==> src/rtl/c17_fault_sweep_ctrl.sv <==
// Exhaustive single-stuck-at campaign controller for c17: sweeps every fault code and vector,
// compares golden vs faulty outputs and streams one result per fault over valid/ready.
`timescale 1ns/1ps
module c17_fault_sweep_ctrl #(
  parameter int unsigned SETTLE = 1,
  parameter bit          DROP   = 1'b1
) (
  input  logic       clk,
  input  logic       rst_n,
  input  logic       start,
  input  logic       abort,
  output logic [4:0] vec_o,
  output logic [5:0] opcode_o,
  input  logic [1:0] good_i,
  input  logic [1:0] flt_i,
  output logic       busy,
  output logic       res_valid,
  input  logic       res_ready,
  output logic [5:0] res_code,
  output logic       res_det,
  output logic [4:0] res_vec,
  output logic       done,
  output logic [5:0] det_count
);

  localparam logic [5:0] LastFault  = 6'd33;
  localparam logic [3:0] SettleLast = 4'(SETTLE - 1);

  typedef enum logic [1:0] {StIdle, StRun, StReport, StDone} state_e;

  state_e     state_q, state_d;
  logic [5:0] fi_q, fi_d;
  logic [4:0] v_q, v_d;
  logic [3:0] sc_q, sc_d;
  logic       det_q, det_d;
  logic [4:0] dvec_q, dvec_d;
  logic [5:0] cnt_q, cnt_d;
  logic [5:0] opc_q, opc_d;
  logic [4:0] vec_q, vec_d;
  logic       new_det;

  // Fault table: four contiguous code ranges packed into indices 0..33.
  function automatic logic [5:0] fault_code(input logic [5:0] idx);
    if (idx < 6'd6)       return idx + 6'd2;
    else if (idx < 6'd18) return idx + 6'd6;
    else if (idx < 6'd24) return idx + 6'd10;
    else                  return idx + 6'd14;
  endfunction

  always_comb begin
    state_d = state_q;
    fi_d    = fi_q;
    v_d     = v_q;
    sc_d    = sc_q;
    det_d   = det_q;
    dvec_d  = dvec_q;
    cnt_d   = cnt_q;
    new_det = 1'b0;
    if (abort && (state_q != StIdle)) begin
      state_d = StIdle;
      det_d   = 1'b0;
      dvec_d  = '0;
    end else begin
      unique case (state_q)
        StIdle: begin
          if (start && !abort) begin
            state_d = StRun;
            fi_d    = '0;
            v_d     = '0;
            sc_d    = '0;
            det_d   = 1'b0;
            dvec_d  = '0;
            cnt_d   = '0;
          end
        end
        StRun: begin
          if (sc_q == SettleLast) begin
            new_det = (good_i != flt_i) && !det_q;
            if (new_det) begin
              det_d  = 1'b1;
              dvec_d = v_q;
            end
            if (new_det && DROP) begin
              state_d = StReport;
            end else if (v_q == 5'd31) begin
              state_d = StReport;
            end else begin
              v_d  = v_q + 5'd1;
              sc_d = '0;
            end
          end else begin
            sc_d = sc_q + 4'd1;
          end
        end
        StReport: begin
          if (res_ready) begin
            cnt_d  = cnt_q + {5'd0, det_q};
            det_d  = 1'b0;
            dvec_d = '0;
            if (fi_q == LastFault) begin
              state_d = StDone;
            end else begin
              state_d = StRun;
              fi_d    = fi_q + 6'd1;
              v_d     = '0;
              sc_d    = '0;
            end
          end
        end
        StDone:  state_d = StIdle;
        default: state_d = StIdle;
      endcase
    end
    // Drive the instances from next-state so each RUN cycle already sees its own vector.
    opc_d = (state_d == StRun) ? fault_code(fi_d) : 6'd0;
    vec_d = (state_d == StRun) ? v_d : 5'd0;
  end

  always_ff @(posedge clk or negedge rst_n) begin
    if (!rst_n) begin
      state_q <= StIdle;
      fi_q    <= '0;
      v_q     <= '0;
      sc_q    <= '0;
      det_q   <= 1'b0;
      dvec_q  <= '0;
      cnt_q   <= '0;
      opc_q   <= '0;
      vec_q   <= '0;
    end else begin
      state_q <= state_d;
      fi_q    <= fi_d;
      v_q     <= v_d;
      sc_q    <= sc_d;
      det_q   <= det_d;
      dvec_q  <= dvec_d;
      cnt_q   <= cnt_d;
      opc_q   <= opc_d;
      vec_q   <= vec_d;
    end
  end

  always_comb begin
    busy      = (state_q != StIdle);
    res_valid = (state_q == StReport);
    done      = (state_q == StDone);
    res_code  = res_valid ? fault_code(fi_q) : 6'd0;
    res_det   = res_valid & det_q;
    res_vec   = res_valid ? dvec_q : 5'd0;
    det_count = cnt_q;
    opcode_o  = opc_q;
    vec_o     = vec_q;
  end

endmodule

==> config.mk <==
export PLATFORM = ihp-sg13g2
export DESIGN_NAME = c17_fault_sweep_ctrl
export DESIGN_NICKNAME = d
export VERILOG_FILES = /design/src/rtl/c17_fault_sweep_ctrl.sv
export SDC_FILE = /design/constraint.sdc
export NUM_CORES = 1
export LEC_CHECK = 0
export BUFFER_PORTS_ARGS = -buffer_cell sg13g2_buf_2
export CAP_MARGIN = 20
export CORE_ASPECT_RATIO = 1.25
export CORE_UTILIZATION = 57
export DETAILED_ROUTE_END_ITERATION = 12
export MAX_ROUTING_LAYER = Metal4
export PLACE_DENSITY_LB_ADDON = 0.2
export SLEW_MARGIN = 20
export SYNTH_ARGS = -nofsm -noshare
export SYNTH_HDL_FRONTEND = slang
export SYNTH_SLANG_ARGS = --single-unit
==> constraint.sdc <==
create_clock -name clk -period 1.8 [get_ports clk]
set_clock_uncertainty 0.2 [all_clocks]
set_input_delay 0.27 -clock clk [delete_from_list [all_inputs] [get_ports clk]]
set_output_delay 0.27 -clock clk [all_outputs]
set_load 0.01 [all_outputs]
==> ihp-sg13g2_excerpts/config.mk <==
# Some lines of ihp-sg13g2/config.mk
# A value set with ?= is a default, which the design's own settings replace.
export DONT_USE_CELLS += \
sg13g2_lgcp_1 \
sg13g2_sighold \
sg13g2_slgcp_1 \
sg13g2_dfrbp_2
export IO_PLACER_V ?= Metal2
export IO_PLACER_H ?= Metal3
export CORE_MARGIN ?= 17.5
export PLACE_DENSITY ?= 0.65
export MIN_ROUTING_LAYER    ?= Metal2
export MAX_ROUTING_LAYER    ?= Metal5
==> ihp-sg13g2_excerpts/tech.lef <==
# Some lines of ihp-sg13g2/lef/sg13g2_tech.lef
LAYER Metal2
  TYPE ROUTING ;
  DIRECTION VERTICAL ;
  PITCH 0.48 ;
  WIDTH 0.20 ;
END Metal2
LAYER Metal3
  TYPE ROUTING ;
  DIRECTION HORIZONTAL ;
  PITCH 0.42 ;
  WIDTH 0.20 ;
END Metal3
LAYER Metal4
  TYPE ROUTING ;
  DIRECTION VERTICAL ;
  PITCH 0.48 ;
  WIDTH 0.20 ;
END Metal4
LAYER Metal5
  TYPE ROUTING ;
  DIRECTION HORIZONTAL ;
  PITCH 0.42 ;
  WIDTH 0.20 ;
END Metal5
# Some lines of ihp-sg13g2/lef/sg13g2_stdcell.lef
SITE CoreSite
  CLASS CORE ;
  SIZE 0.48 BY 3.78 ;
END CoreSite
==> ihp-sg13g2_excerpts/setRC.tcl <==
# Some lines of ihp-sg13g2/setRC.tcl
# Resistance in kohm and capacitance in pF, per um of wire. Final timing uses extracted values instead.
set_layer_rc -layer Metal2 -resistance 2.53519E-03 -capacitance 1.69121E-04
set_layer_rc -layer Metal3 -resistance 1.54329E-03 -capacitance 1.82832E-04
set_layer_rc -layer Metal4 -resistance 6.31424E-04 -capacitance 1.66454E-04
set_layer_rc -layer Metal5 -resistance 6.84051E-04 -capacitance 8.57431E-05
set_wire_rc -signal -resistance 2.07259E-03 -capacitance 1.73072E-04
set_wire_rc -clock -resistance 2.48603E-03 -capacitance 1.44812E-04
==> ihp-sg13g2_excerpts/cells.lib <==
/* Excerpt of the cell library that the flow read, with its values unchanged. It holds, for a
   selection of cell families, the type with the most total area after synthesis of run 1. Some
   cells of the worst setup path after layout of run 1 are included. Delay tables are given for some
   arcs of that path, cut to the rows and columns near its slews and loads. Where several tables fit
   an arc's edges, the slowest sets its delay; tables that set no delay on this path are left out.
   Other cells, attributes and tables are omitted. */
/* ihp-sg13g2/lib/sg13g2_stdcell_typ_1p20V_25C.lib */
library (sg13g2_stdcell_typ_1p20V_25C) {
  delay_model : table_lookup;
  capacitive_load_unit (1,pf);
  leakage_power_unit : "1pW";
  time_unit : "1ns";
  voltage_unit : "1V";
  nom_temperature : 25;
  nom_voltage : 1.2;
  operating_conditions (sg13g2_stdcell_typ_1p20V_25C) {
    process : 1;
    temperature : 25;
    voltage : 1.2;
  }
  lu_table_template (TIMING_DELAY_7x7ds1) {
    variable_1 : input_net_transition;
    variable_2 : total_output_net_capacitance;
  }
  cell (sg13g2_a21oi_1) {
    area : 9.072;
    cell_leakage_power : 114.477;
    pin (Y) {
      direction : "output";
      function : "!((A1*A2)+B1)";
      max_capacitance : 0.3;
    }
    pin (A1) {
      direction : "input";
      capacitance : 0.00301392;
      rise_capacitance : 0.00298592;
      fall_capacitance : 0.00304192;
    }
    pin (A2) {
      direction : "input";
      capacitance : 0.00304949;
      rise_capacitance : 0.00309582;
      fall_capacitance : 0.00300316;
    }
    pin (B1) {
      direction : "input";
      capacitance : 0.00287829;
      rise_capacitance : 0.0029488;
      fall_capacitance : 0.00280779;
    }
  }
  cell (sg13g2_buf_2) {
    area : 9.072;
    pin (X) {
      direction : "output";
      function : "A";
      max_capacitance : 0.6;
      timing () {
        related_pin : "A";
        timing_sense : positive_unate;
        timing_type : combinational;
        cell_rise (TIMING_DELAY_7x7ds1) {
          index_1 ("0.0186, 0.0966");
          index_2 ("0.001, 0.0468");
          values ( \
            "0.0560683, 0.126202", \
            "0.0935084, 0.164723" \
          );
        }
        cell_fall (TIMING_DELAY_7x7ds1) {
          index_1 ("0.0966, 0.174, 0.3294");
          index_2 ("0.001, 0.0468");
          values ( \
            "0.0973287, 0.160149", \
            "0.121182, 0.185907", \
            "0.154834, 0.224317" \
          );
        }
      }
    }
    pin (A) {
      direction : "input";
      capacitance : 0.00261926;
      rise_capacitance : 0.002663;
      fall_capacitance : 0.00257552;
    }
  }
  cell (sg13g2_dfrbpq_1) {
    area : 48.9888;
    cell_leakage_power : 510.516;
    pin (Q) {
      direction : "output";
      function : "IQ";
      max_capacitance : 0.3;
      timing () {
        related_pin : "CLK";
        timing_sense : non_unate;
        timing_type : rising_edge;
        cell_fall (TIMING_DELAY_7x7ds1) {
          index_1 ("0.0186, 0.0966, 0.174");
          index_2 ("0.0234, 0.039");
          values ( \
            "0.209118, 0.243731", \
            "0.246853, 0.281603", \
            "0.272107, 0.306819" \
          );
        }
      }
    }
    pin (CLK) {
      direction : "input";
      capacitance : 0.00276968;
      rise_capacitance : 0.00296935;
      fall_capacitance : 0.00253673;
    }
    pin (D) {
      direction : "input";
      capacitance : 0.00141962;
      rise_capacitance : 0.00140953;
      fall_capacitance : 0.00142972;
    }
    pin (RESET_B) {
      direction : "input";
      capacitance : 0.00508666;
      rise_capacitance : 0.00509659;
      fall_capacitance : 0.00507838;
    }
    ff (IQ,IQN) {
      clear : "RESET_B'";
      clocked_on : "CLK";
      next_state : "D";
    }
  }
  cell (sg13g2_mux2_1) {
    area : 18.144;
    cell_leakage_power : 246.339;
    pin (X) {
      direction : "output";
      function : "(!S*A0)+(S*A1)";
      max_capacitance : 0.3;
      timing () {
        related_pin : "A0";
        timing_sense : positive_unate;
        timing_type : combinational;
        cell_fall (TIMING_DELAY_7x7ds1) {
          index_1 ("0.0186, 0.0966");
          index_2 ("0.001, 0.0234, 0.039");
          values ( \
            "0.0971854, 0.171616, 0.209093", \
            "0.128783, 0.204304, 0.241968" \
          );
        }
      }
      timing () {
        related_pin : "S";
        timing_sense : negative_unate;
        timing_type : combinational;
        when : "(A0 * !A1)";
        cell_fall (TIMING_DELAY_7x7ds1) {
          index_1 ("0.0966, 0.174, 0.3294");
          index_2 ("0.001, 0.0234, 0.039");
          values ( \
            "0.171992, 0.237997, 0.274246", \
            "0.193266, 0.259153, 0.295551", \
            "0.223782, 0.289763, 0.326061" \
          );
        }
      }
    }
    pin (A0) {
      direction : "input";
      capacitance : 0.00278055;
      rise_capacitance : 0.00282301;
      fall_capacitance : 0.00273808;
    }
    pin (A1) {
      direction : "input";
      capacitance : 0.00288461;
      rise_capacitance : 0.0029269;
      fall_capacitance : 0.00284232;
    }
    pin (S) {
      direction : "input";
      capacitance : 0.00505031;
      rise_capacitance : 0.00509659;
      fall_capacitance : 0.00500403;
    }
  }
  cell (sg13g2_nor2_1) {
    area : 7.2576;
    pin (Y) {
      direction : "output";
      function : "!(A+B)";
      max_capacitance : 0.3;
      timing () {
        related_pin : "A";
        timing_sense : negative_unate;
        timing_type : combinational;
        cell_rise (TIMING_DELAY_7x7ds1) {
          index_1 ("0.0186, 0.0966, 0.174");
          index_2 ("0.001, 0.0234");
          values ( \
            "0.0419479, 0.172917", \
            "0.0656106, 0.20404", \
            "0.078468, 0.231196" \
          );
        }
      }
      timing () {
        related_pin : "B";
        timing_sense : negative_unate;
        timing_type : combinational;
        cell_rise (TIMING_DELAY_7x7ds1) {
          index_1 ("0.0186, 0.0966");
          index_2 ("0.001, 0.0234");
          values ( \
            "0.0354437, 0.167884", \
            "0.0583183, 0.203188" \
          );
        }
      }
    }
    pin (A) {
      direction : "input";
      capacitance : 0.00304068;
      rise_capacitance : 0.00301218;
      fall_capacitance : 0.00306918;
    }
    pin (B) {
      direction : "input";
      capacitance : 0.00291906;
      rise_capacitance : 0.00299277;
      fall_capacitance : 0.00284534;
    }
  }
}
-- Cells and area after synthesis of run 1, for the excerpt's cell types
- cells by type (cell ; number ; area of all instances (µm²)):
    dfrbpq_1 ; 40 ; 1959.6
    a21oi_1 ; 24 ; 217.7
    mux2_1 ; 11 ; 199.6
    nor2_1 ; 24 ; 174.2
    buf_2 ; 6 ; 54.4
    other types (27) ; 180 ; 1759.6
    all cells ; 285 ; 4365.1

-- Slew, load and delay along the final worst setup path of run 1
Loads are pin plus wire capacitance. Wire resistance can move a delay away from a plain table lookup.
- kind: register to output
- launch clock arrival: 0.2248 ns
- arcs (cell ; timing arc ; edge in and out ; input wire delay (ns) ; slew at the input (ns) ; load capacitance (pF) ; arc delay (ns) ; arrival at the output (ns)):
    dfrbpq_1 ; CLK->Q ; rise->fall ; 0.0000 ; 0.0410 ; 0.0370 ; 0.2498 ; 0.4746
    buf_2 ; A->X ; fall->fall ; 0.0006 ; 0.1186 ; 0.0339 ; 0.1494 ; 0.6246
    nor2_1 ; A->Y ; fall->rise ; 0.0002 ; 0.0655 ; 0.0132 ; 0.1296 ; 0.7544
    mux2_1 ; S->X ; rise->fall ; 0.0001 ; 0.1335 ; 0.0039 ; 0.1906 ; 0.9451
    mux2_1 ; A0->X ; fall->fall ; 0.0000 ; 0.0380 ; 0.0039 ; 0.1148 ; 1.0599
    nor2_1 ; B->Y ; fall->rise ; 0.0000 ; 0.0378 ; 0.0050 ; 0.0650 ; 1.1249
    buf_2 ; A->X ; rise->rise ; 0.0000 ; 0.0638 ; 0.0147 ; 0.0988 ; 1.2237
- arrival time: 1.2240 ns
- required time: 1.3300 ns
- path slack: 0.1060 ns

==> flow_summary.ini, run 1 <==
[routing]
vias = 2237
drc = 0
drt-metal2-wl_um = 4360
top_layer = Metal4
routed_wl_um = 8070
avgRoutedWirePerCell_um = 22.9
drtAntennaViolNets = 0
initialDrtViolationCount = 163
via_per_inst = 6.34
metal4WireLength_um = 225
drtPass1Iterations = 4
metal3WireLength_um = 3480

[critical_path]
critPathKind = reg -> out
worstPathCellList = buf_2 -> nor2_1 -> mux2_1 -> mux2_1 -> nor2_1 -> buf_2
reg2reg_slack_ns = 0.13
worstSetupPathDepth = 6
path_max_fanout = 8
critical_path_buf_inv_count = 2
path_delay_family = multiplexers
crit_start = fi_q[3]
r2r-start = state_q[1]
r2r-end = opcode_o[3]
crit_path_end = res_code[2]
start_kind = flop
slowest_delay_ns = 0.25
slowest_stage = dfrbpq_1
cp-end-kind = output pin
worstPathRequired_ns = 1.33
reg2reg_depth = 7
crit_arrival_ns = 1.22

[sta]
max-slew-margin-rel_pct = 83.5
hold_viol = 0
rsz0062_at_grt = yes
worstMarginPinSlew_ns = 0.413
min_period_ns = 1.69
fin_crit_sh_pct = 94.1
fmaxAchievable_mhz = 590
setup_viol = 0
setup_slack_ns = 0.106
slew_violations = 0
drv_fanout = 0

[clock_tree]
postCtsHoldBufs = 0
cts_buffer_depth = 2
clk_latency_ns = 0.22
clkTransAtPathRegs_ns = 0.04
h-tree-depth = 3
numCtsBuffers = 9
clockRootBuffer = buf_4
cts.sinks = 40
tritoncts = done

[min_path]
hold_class = in -> async

[power_and_ir_drop]
p_per_area_nw_per_um2 = 387
p_sw_mw = 0.384
ir_drop_uv = 4550
p_leak_nw = 172
power_frac_comb_pct = 14.6
clockPowerShare_pct = 19.0
pwr-share-seq_pct = 66.4
p_int_mw = 1.54
p_sw_share_pct = 20.0
p_total_mw = 1.92

[global_route]
grt_pass1_wl_um = 12800
grt_start_max_net_pins = 9
grt_pass1_vias = 2180
antenna_found_initial = 0
grt.total_usage_pct = 10.4
grt_overflow = 0

[layout]
nNetsFinal = 364
fin_area_um2 = 4970
fin_cells = 353
antennaDiodeCount = 0
drive_gt1_share_pct = 16.1
area_growth_pct = 13.9
post-route-util_pct = 67.7

[yosys]
yosysSeqAreaShare_pct = 44.9
synth_top_cell_area_share_pct = 44.9
netlist_instances = 285
synthTopCellsByArea = dfrbpq_1 45%, a21oi_1 5.0%, mux2_1 4.6%
syn_area_per_cell_um2 = 15.3
synth_area_um2 = 4370
synth_warnings = 1
yosysUniqueCellTypes = 32
synth_nets = 294
ys_ff_latch = 40
synth.largest_area_cell = dfrbpq_1
ys.flop_type = dfrbpq_1

[place]
dp_hpwl_um = 6350
place.gp.congestion = 0.594
portBuffers = 40
dp_cells = 343
dpl-instance-area_um2 = 4820
pre_cts_slack_ns = 0.0774

[floorplanning]
fp.dieW_um = 113
die_y_um = 133
row_count = 25
fp.coreArea_um2 = 7350
ioPinCount = 41
tap_cells = 0
initial_core_util_pct = 59.4
die_area_um2 = 15000

[flow_run]
cap_viol_max_count = 0

[run_status]
outcome = completed
[through the flow]
stage / hold WS [ns] / setup TNS, ns
floorplan: 0.0613 / 0
global placement: 0.0703 / 0
detailed placement: 0.0771 / 0
CTS: 0.0462 / 0
global route: 0.0415 / -0.00205
finish: 0.0527 / 0
[power by group through the flow]
stage	clock network, mW	logic [mW]	registers (mW)
after floorplan	0	0.181	1.28
after global placement	0	0.271	1.29
after detailed placement	0	0.277	1.29
after CTS	0.379	0.278	1.28
after global routing	0.412	0.313	1.28
final	0.366	0.280	1.28
[cell families after synthesis]
| group | Yosys count | synth area share (%) |
|---|---|---|
| and+or+nand+nor | 124 | 26.1 |
| AOI/OAI and AO/OA | 67 | 15.5 |
| DFF | 40 | 44.9 |
| buffers and inverters | 34 | 5.90 |
| muxes | 11 | 4.57 |
| xor gates and xnor gates | 9 | 2.99 |
[area by class of cell]
| type | instances | area, um2 |
|---|---|---|
| clock buffer | 9 | 131 |
| fill | 375 | 2380 |
| inverter | 18 | 99.8 |
| multi-input combinational | 211 | 2150 |
| sequential | 40 | 1960 |
| timing repair buffer | 75 | 630 |
[placed cells by master (no fill, tap or decap)]
cell	n
xor2_1	4
buf_4	10
dfrbpq_1	40
nand2_1	20
buf_1	31
and4_1	5
nand4_1	7
nor2_1	24
nand3_1	13
and3_1	6
buf_2	43
or4_1	1
and2_1	20
inv_2	1
nand3b_1	1
nand2b_1	6
nor2_2	1
nor2b_1	5
a221oi_1	6
or3_1	3
nor3_2	1
o21ai_1	22
inv_1	17
nor2b_2	1
or2_1	2
nor4_1	2
mux2_1	11
a22oi_1	9
a21oi_1	24
a21o_1	6
nor3_1	6
xnor2_1	5
[worst min path at each step]
stage	cells after the start	end	slack, ns	from
2_1_floorplan	2	dvec_q[2]	0.06	dvec_q[2]
3_3_place_gp	2	dvec_q[4]	0.07	dvec_q[4]
3_5_place_dp	2	dvec_q[4]	0.08	dvec_q[4]
4_1_cts	1	fi_q[1]	0.05	rst_n
5_1_grt	1	fi_q[1]	0.04	rst_n
6_report	1	fi_q[1]	0.05	rst_n
[flip-flops by register name, summed over array words and instances (netlist names)]
signal     flops
v_q            5
dvec_q         5
fi_q           6
opcode_o       6
det_q          1
det_count      6
state_q        2
sc_q           4
vec_o          5
[what timing repair did]
item,4_1_cts,5_1_grt
setup buffers,0,1
gates resized for setup,0,3
endpoints found under the setup margin,0,4
[layer usage]
layer	global-route usage, %	up-vias
Metal5	-	-
Metal2	19.7	1013
Metal1	-	1167
Metal3	11.2	57
Metal4	0	0
[synth_stat cells, drive strengths merged (7+ instances only)]
library cell  number
a21oi             24
nand2             20
a22oi              9
o21ai             22
buf               16
inv               18
mux2              11
nand3             13
nand4              7
and2              20
nor3               7
nor2              25
dfrbpq            40
No activity file was read; power rests on OpenSTA's default activity.
==> run 2: changes to the inputs <==
--- a/config.mk
+++ b/config.mk
@@ -5,11 +5,12 @@
 export SDC_FILE = /design/constraint.sdc
 export NUM_CORES = 1
 export LEC_CHECK = 0
-export BUFFER_PORTS_ARGS = -buffer_cell sg13g2_buf_2
+export BUFFER_PORTS_ARGS = -buffer_cell sg13g2_buf_4
 export CAP_MARGIN = 20
 export CORE_ASPECT_RATIO = 1.25
 export CORE_UTILIZATION = 57
 export DETAILED_ROUTE_END_ITERATION = 12
+export HOLD_SLACK_MARGIN = 0.12
 export MAX_ROUTING_LAYER = Metal4
 export PLACE_DENSITY_LB_ADDON = 0.2
 export SLEW_MARGIN = 20
==> run 2 against run 1 <==
  * Sequential power hardly changed
  * Hold slack improved by 0.068 ns
  * Fmax down 1.2%
  * Final area grew 7.3%
  * Non-clock buffer count is 11 higher
  * Sequential cell count unchanged
  * Count of clock-buffer cells in the layout stayed put
  * Register-to-register slack worse by 0.05 ns
  * First-iteration DRC count is 29% higher
  * Via count up 0.54%
  * Global-route usage is 1.0 points higher
  * Critical endpoint is now opcode_o[2]
==> flow_summary.ini, run 2 (same netlist as run 1, synthesis figures left out) <==
[flow_run]
cap_viol_max_count = 0

[critical_path]
crit_arrival_ns = 1.61
worstPathRequired_ns = 1.70
slowest_delay_ns = 0.39
critPathKind = reg -> reg
path_delay_family = compound AO/OA/AOI/OAI gates
slowest_stage = a221oi_1
worstPathCellList = buf_2 -> o21ai_1 -> a221oi_1 -> or3_1 -> nand4_1 -> a21oi_1
cp-end-kind = flop
critical_path_buf_inv_count = 1
path_max_fanout = 8
start_kind = flop

[sta]
slew_violations = 0
min_period_ns = 1.72
setup_viol = 0
fin_crit_sh_pct = 95.3
max-slew-margin-rel_pct = 84.0
fmaxAchievable_mhz = 583
hold_viol = 0
worstMarginPinSlew_ns = 0.402
drv_fanout = 0

[layout]
area_growth_pct = 22.2
drive_gt1_share_pct = 16.5
fillCellCount = 337
fin_cells = 364
layout_common_cells = 50 x buf_4, 40 x dfrbpq_1, 34 x buf_1
antennaDiodeCount = 0
nNetsFinal = 375
final_common_cell = buf_4

[floorplanning]
fp.coreArea_um2 = 7350
die_area_um2 = 15000
initial_core_util_pct = 59.4
ioPinCount = 41
die_y_um = 133
tap_cells = 0
row_count = 25
fp.dieW_um = 113

[power_and_ir_drop]
p_leak_nw = 161
p_total_mw = 1.95
p_per_area_nw_per_um2 = 366
ir_drop_uv = 4500

[global_route]
grt_pass1_vias = 2241
antenna_found_initial = 0
grt_pass1_wl_um = 13800
grt_start_max_net_pins = 9
grt_overflow = 0
grt.total_usage_pct = 11.4

[routing]
drc = 0
avgRoutedWirePerCell_um = 23.3
metal3WireLength_um = 3610
metal4WireLength_um = 254
initialDrtViolationCount = 210
via_per_inst = 6.18
drtPass1Iterations = 4
vias = 2249
drtAntennaViolNets = 0
drt-metal2-wl_um = 4600
routed_wl_um = 8470

[clock_tree]
clockRootBuffer = buf_4
cts.sinks = 40
h-tree-depth = 3
cts_buffer_depth = 2
clk_latency_ns = 0.23
tritoncts = done
numCtsBuffers = 9
clkTransAtPathRegs_ns = 0.04

[run_status]
outcome = completed

[place]
place.gp.congestion = 0.598
dp_hpwl_um = 6540
portBuffers = 40
dp_cells = 342

[min_path]
hold_class = reg -> reg
## run 2: cell types whose count changed in the layout (fill, tap and decap cells not counted), moves of 3 or more
cell / previous run / this run
dlygate4sd3_1: 0 / 6
buf_1: 31 / 34
buf_2: 43 / 5
buf_4: 10 / 50
## run 2: final timing paths
path / slack [ns] / startpoint / end / cells after the start
max: 0.08 / state_q[1] / opcode_o[2] / 6
min: 0.12 / dvec_q[3] / dvec_q[3] / 1
max reg2reg: 0.08 / state_q[1] / opcode_o[2] / 6
min reg2reg: 0.12 / dvec_q[3] / dvec_q[3] / 1
max in group asynchronous: 0.97 / rst_n / det_count[2] / 3
min in group asynchronous: 0.18 / rst_n / dvec_q[0] / 2
## run 2: final cells by class
cell class	count	area [um2]	area share, %
clock buffers	9	131	2.45
inverters	18	99.8	1.87
multi-input cells	211	2160	40.5
flip-flops and latches	40	1960	36.7
repair buffers	86	985	18.5
## run 2: repair_timing
| item | 4_1_cts | 5_1_grt |
|---|---|---|
| endpoints found under the hold margin | 6 | 0 |
| hold buffers | 6 | 0 |
| resized for setup | 0 | 5 |
| setup buffers | 0 | 7 |
| setup endpoints to repair | 0 | 7 |
## run 2: power by group
| part | internal, mW | switching [mW] | total [mW] |
|---|---|---|---|
| Combinational | 0.125 | 0.174 | 0.299 |
| Clock | 0.183 | 0.190 | 0.373 |
| Sequential | 1.25 | 0.0269 | 1.28 |
| Total | 1.56 | 0.391 | 1.95 |
## run 2: worst register-to-register path, delay by kind of cell, from the launching register on
family | cells | stage delay (ns)
buffers and inverters | 1 | 0.16
DFF | 1 | 0.28
AOI/OAI and AO/OA | 3 | 0.61
and+or+nand+nor | 2 | 0.33
## run 2: stage by stage
stage	TNS (ns)	hold slack, ns	worst slack, ns	utilization, %	area (um2)
after floorplan	0	0.0613	0.274	-	4370
after global placement	0	0.0705	0.115	68.5	5030
after detailed placement	0	0.0769	0.0507	68.5	5030
after CTS	0	0.121	0.0300	71.6	5260
after global routing	-0.000129	0.137	-0.000129	72.6	5330
final	0	0.121	0.0846	72.6	5330
## run 2: metal layers
layer   GRT usage [%]  part of all wire, %
Metal5              -                    0
Metal4          0.125                  3.0
Metal3           12.3                   43
Metal2           21.5                   54
==> run 3: changes to the inputs <==
--- a/config.mk
+++ b/config.mk
@@ -8,6 +8,7 @@
 export BUFFER_PORTS_ARGS = -buffer_cell sg13g2_buf_4
 export CAP_MARGIN = 20
 export CORE_ASPECT_RATIO = 1.25
+export CORE_MARGIN = 22
 export CORE_UTILIZATION = 57
 export DETAILED_ROUTE_END_ITERATION = 12
 export HOLD_SLACK_MARGIN = 0.12
==> run 3 against run 2 <==
  * Die area increased by 15%
  * Fmax increased by 2.2%
  * Critical path depth increased by 1
  * Wire length increased by 0.39%
  * Non-clock buffer count decreased by 3
  * Sequential cell count unchanged
  * Via count increased by 1.3%
  * Register-to-register slack improved by 0.06 ns
  * Highest routed layer unchanged
==> flow_summary.ini, run 3 (same netlist as run 1, synthesis figures left out) <==
[sta]
fmaxAchievable_mhz = 596
min_period_ns = 1.68
worstMarginPinSlew_ns = 0.347
fin_hold_ws_ns = 0.122
drv_fanout = 0
setup_viol = 0
max-slew-margin-rel_pct = 86.2
slew_violations = 0
hold_viol = 0
finalSetupTns_ns = 0
fin_crit_sh_pct = 93.3
rsz0062_at_grt = no

[routing]
drtPass1Iterations = 4
routed_wl_um = 8510
drc = 0
initialDrtViolationCount = 197
via_per_inst = 6.31
drtAntennaViolNets = 0
avgRoutedWirePerCell_um = 23.6
vias = 2279

[place]
dpl-instance-area_um2 = 5050
place.gp.congestion = 0.592
dp_cells = 342
portBuffers = 40
dp_hpwl_um = 6620

[clock_tree]
cts.sinks = 40
numCtsBuffers = 9
h-tree-depth = 3
clockRootBuffer = buf_4
cts_buffer_depth = 2
tritoncts = done
clkTransAtPathRegs_ns = 0.04
clk_latency_ns = 0.23

[flow_run]
cap_viol_max_count = 0

[min_path]
hold_class = reg -> reg
min_from = dvec_q[3]

[floorplanning]
fp.dieW_um = 122
tap_cells = 0
row_count = 25
ioPinCount = 41
initial_core_util_pct = 59.4
die_y_um = 142
die_area_um2 = 17300
fp.coreArea_um2 = 7350

[critical_path]
path_max_fanout = 8
r2r-start = state_q[1]
crit_arrival_ns = 1.21
critPathKind = reg -> out
crit_start = fi_q[2]
start_kind = flop
cp-end-kind = output pin
worstPathRequired_ns = 1.33

[layout]
antennaDiodeCount = 0
fin_area_um2 = 5310
layout_common_cells = 49 x buf_4, 40 x dfrbpq_1, 31 x buf_1
final_common_cell = buf_4
drive_gt1_share_pct = 16.6
fin_cells = 361
nNetsFinal = 372
area_growth_pct = 21.6

[power_and_ir_drop]
ir_drop_uv = 5430
p_per_area_nw_per_um2 = 369
p_leak_nw = 155

[global_route]
grt_start_max_net_pins = 9
grt_pass1_vias = 2232
antenna_found_initial = 0
grt.total_usage_pct = 9.67
grt_pass1_wl_um = 13400
grt_overflow = 0

[run_status]
outcome = completed
run 3: cell count changes in the layout (fill, tap and decap cells not counted), sizes merged:
| cell | change |
|---|---|
| buf | -2 |
| dlygate4sd3 | -1 |
run 3: worst paths after layout:
kind | end | slack, ns | depth (start not counted)
min in group asynchronous | v_q[4] | 0.41 | 2
worst min register to register | dvec_q[3] | 0.12 | 1
worst max-delay path | res_code[3] | 0.12 | 7
worst max register to register | opcode_o[3] | 0.14 | 7
max in group asynchronous | dvec_q[0] | 0.50 | 4
worst min-delay path | dvec_q[3] | 0.12 | 1
run 3: repair_timing:
action	CTS	global route
setup endpoints to repair	0	5
hold endpoints to repair	8	0
gates resized for setup	0	4
setup buffers	0	5
hold buffers	5	0
run 3: worst max-delay path: stages (launching register included):
cell      delay (ns)
dfrbpq_1        0.25
buf_1           0.19
inv_1           0.06
nor3_1          0.11
a21oi_1         0.06
mux2_1          0.13
a21oi_1         0.08
buf_4           0.11
run 3: cell type report:
| type | instances | area [um2] |
|---|---|---|
| multi-input cells | 211 | 2150 |
| fillers | 369 | 2040 |
| flip-flops and latches | 40 | 1960 |
| repair buffers | 83 | 965 |
| clock buffers | 9 | 131 |
| inverters | 18 | 99.8 |
run 3: routing by layer:
metal,GRT usage [%],wire [um],part of all wire [%]
Metal5,-,0,0
Metal4,0.110,333,3.9
Metal3,11.0,3870,46
Metal2,17.5,4300,51
run 3: stage by stage:
step	power [mW]	utilization, %	worst slack, ns
6_report	1.96	72.2	0.121
2_1_floorplan	1.47	-	0.274
5_1_grt	2.03	72.2	0.0181
3_5_place_dp	1.59	68.7	-0.00315
3_3_place_gp	1.59	68.7	0.0772
4_1_cts	1.97	71.6	0.0352
run 3: where the power goes:
group	total [mW]	internal, mW	switching [mW]
Combinational	0.303	0.129	0.174
Sequential	1.28	1.25	0.0263
Clock	0.378	0.183	0.195
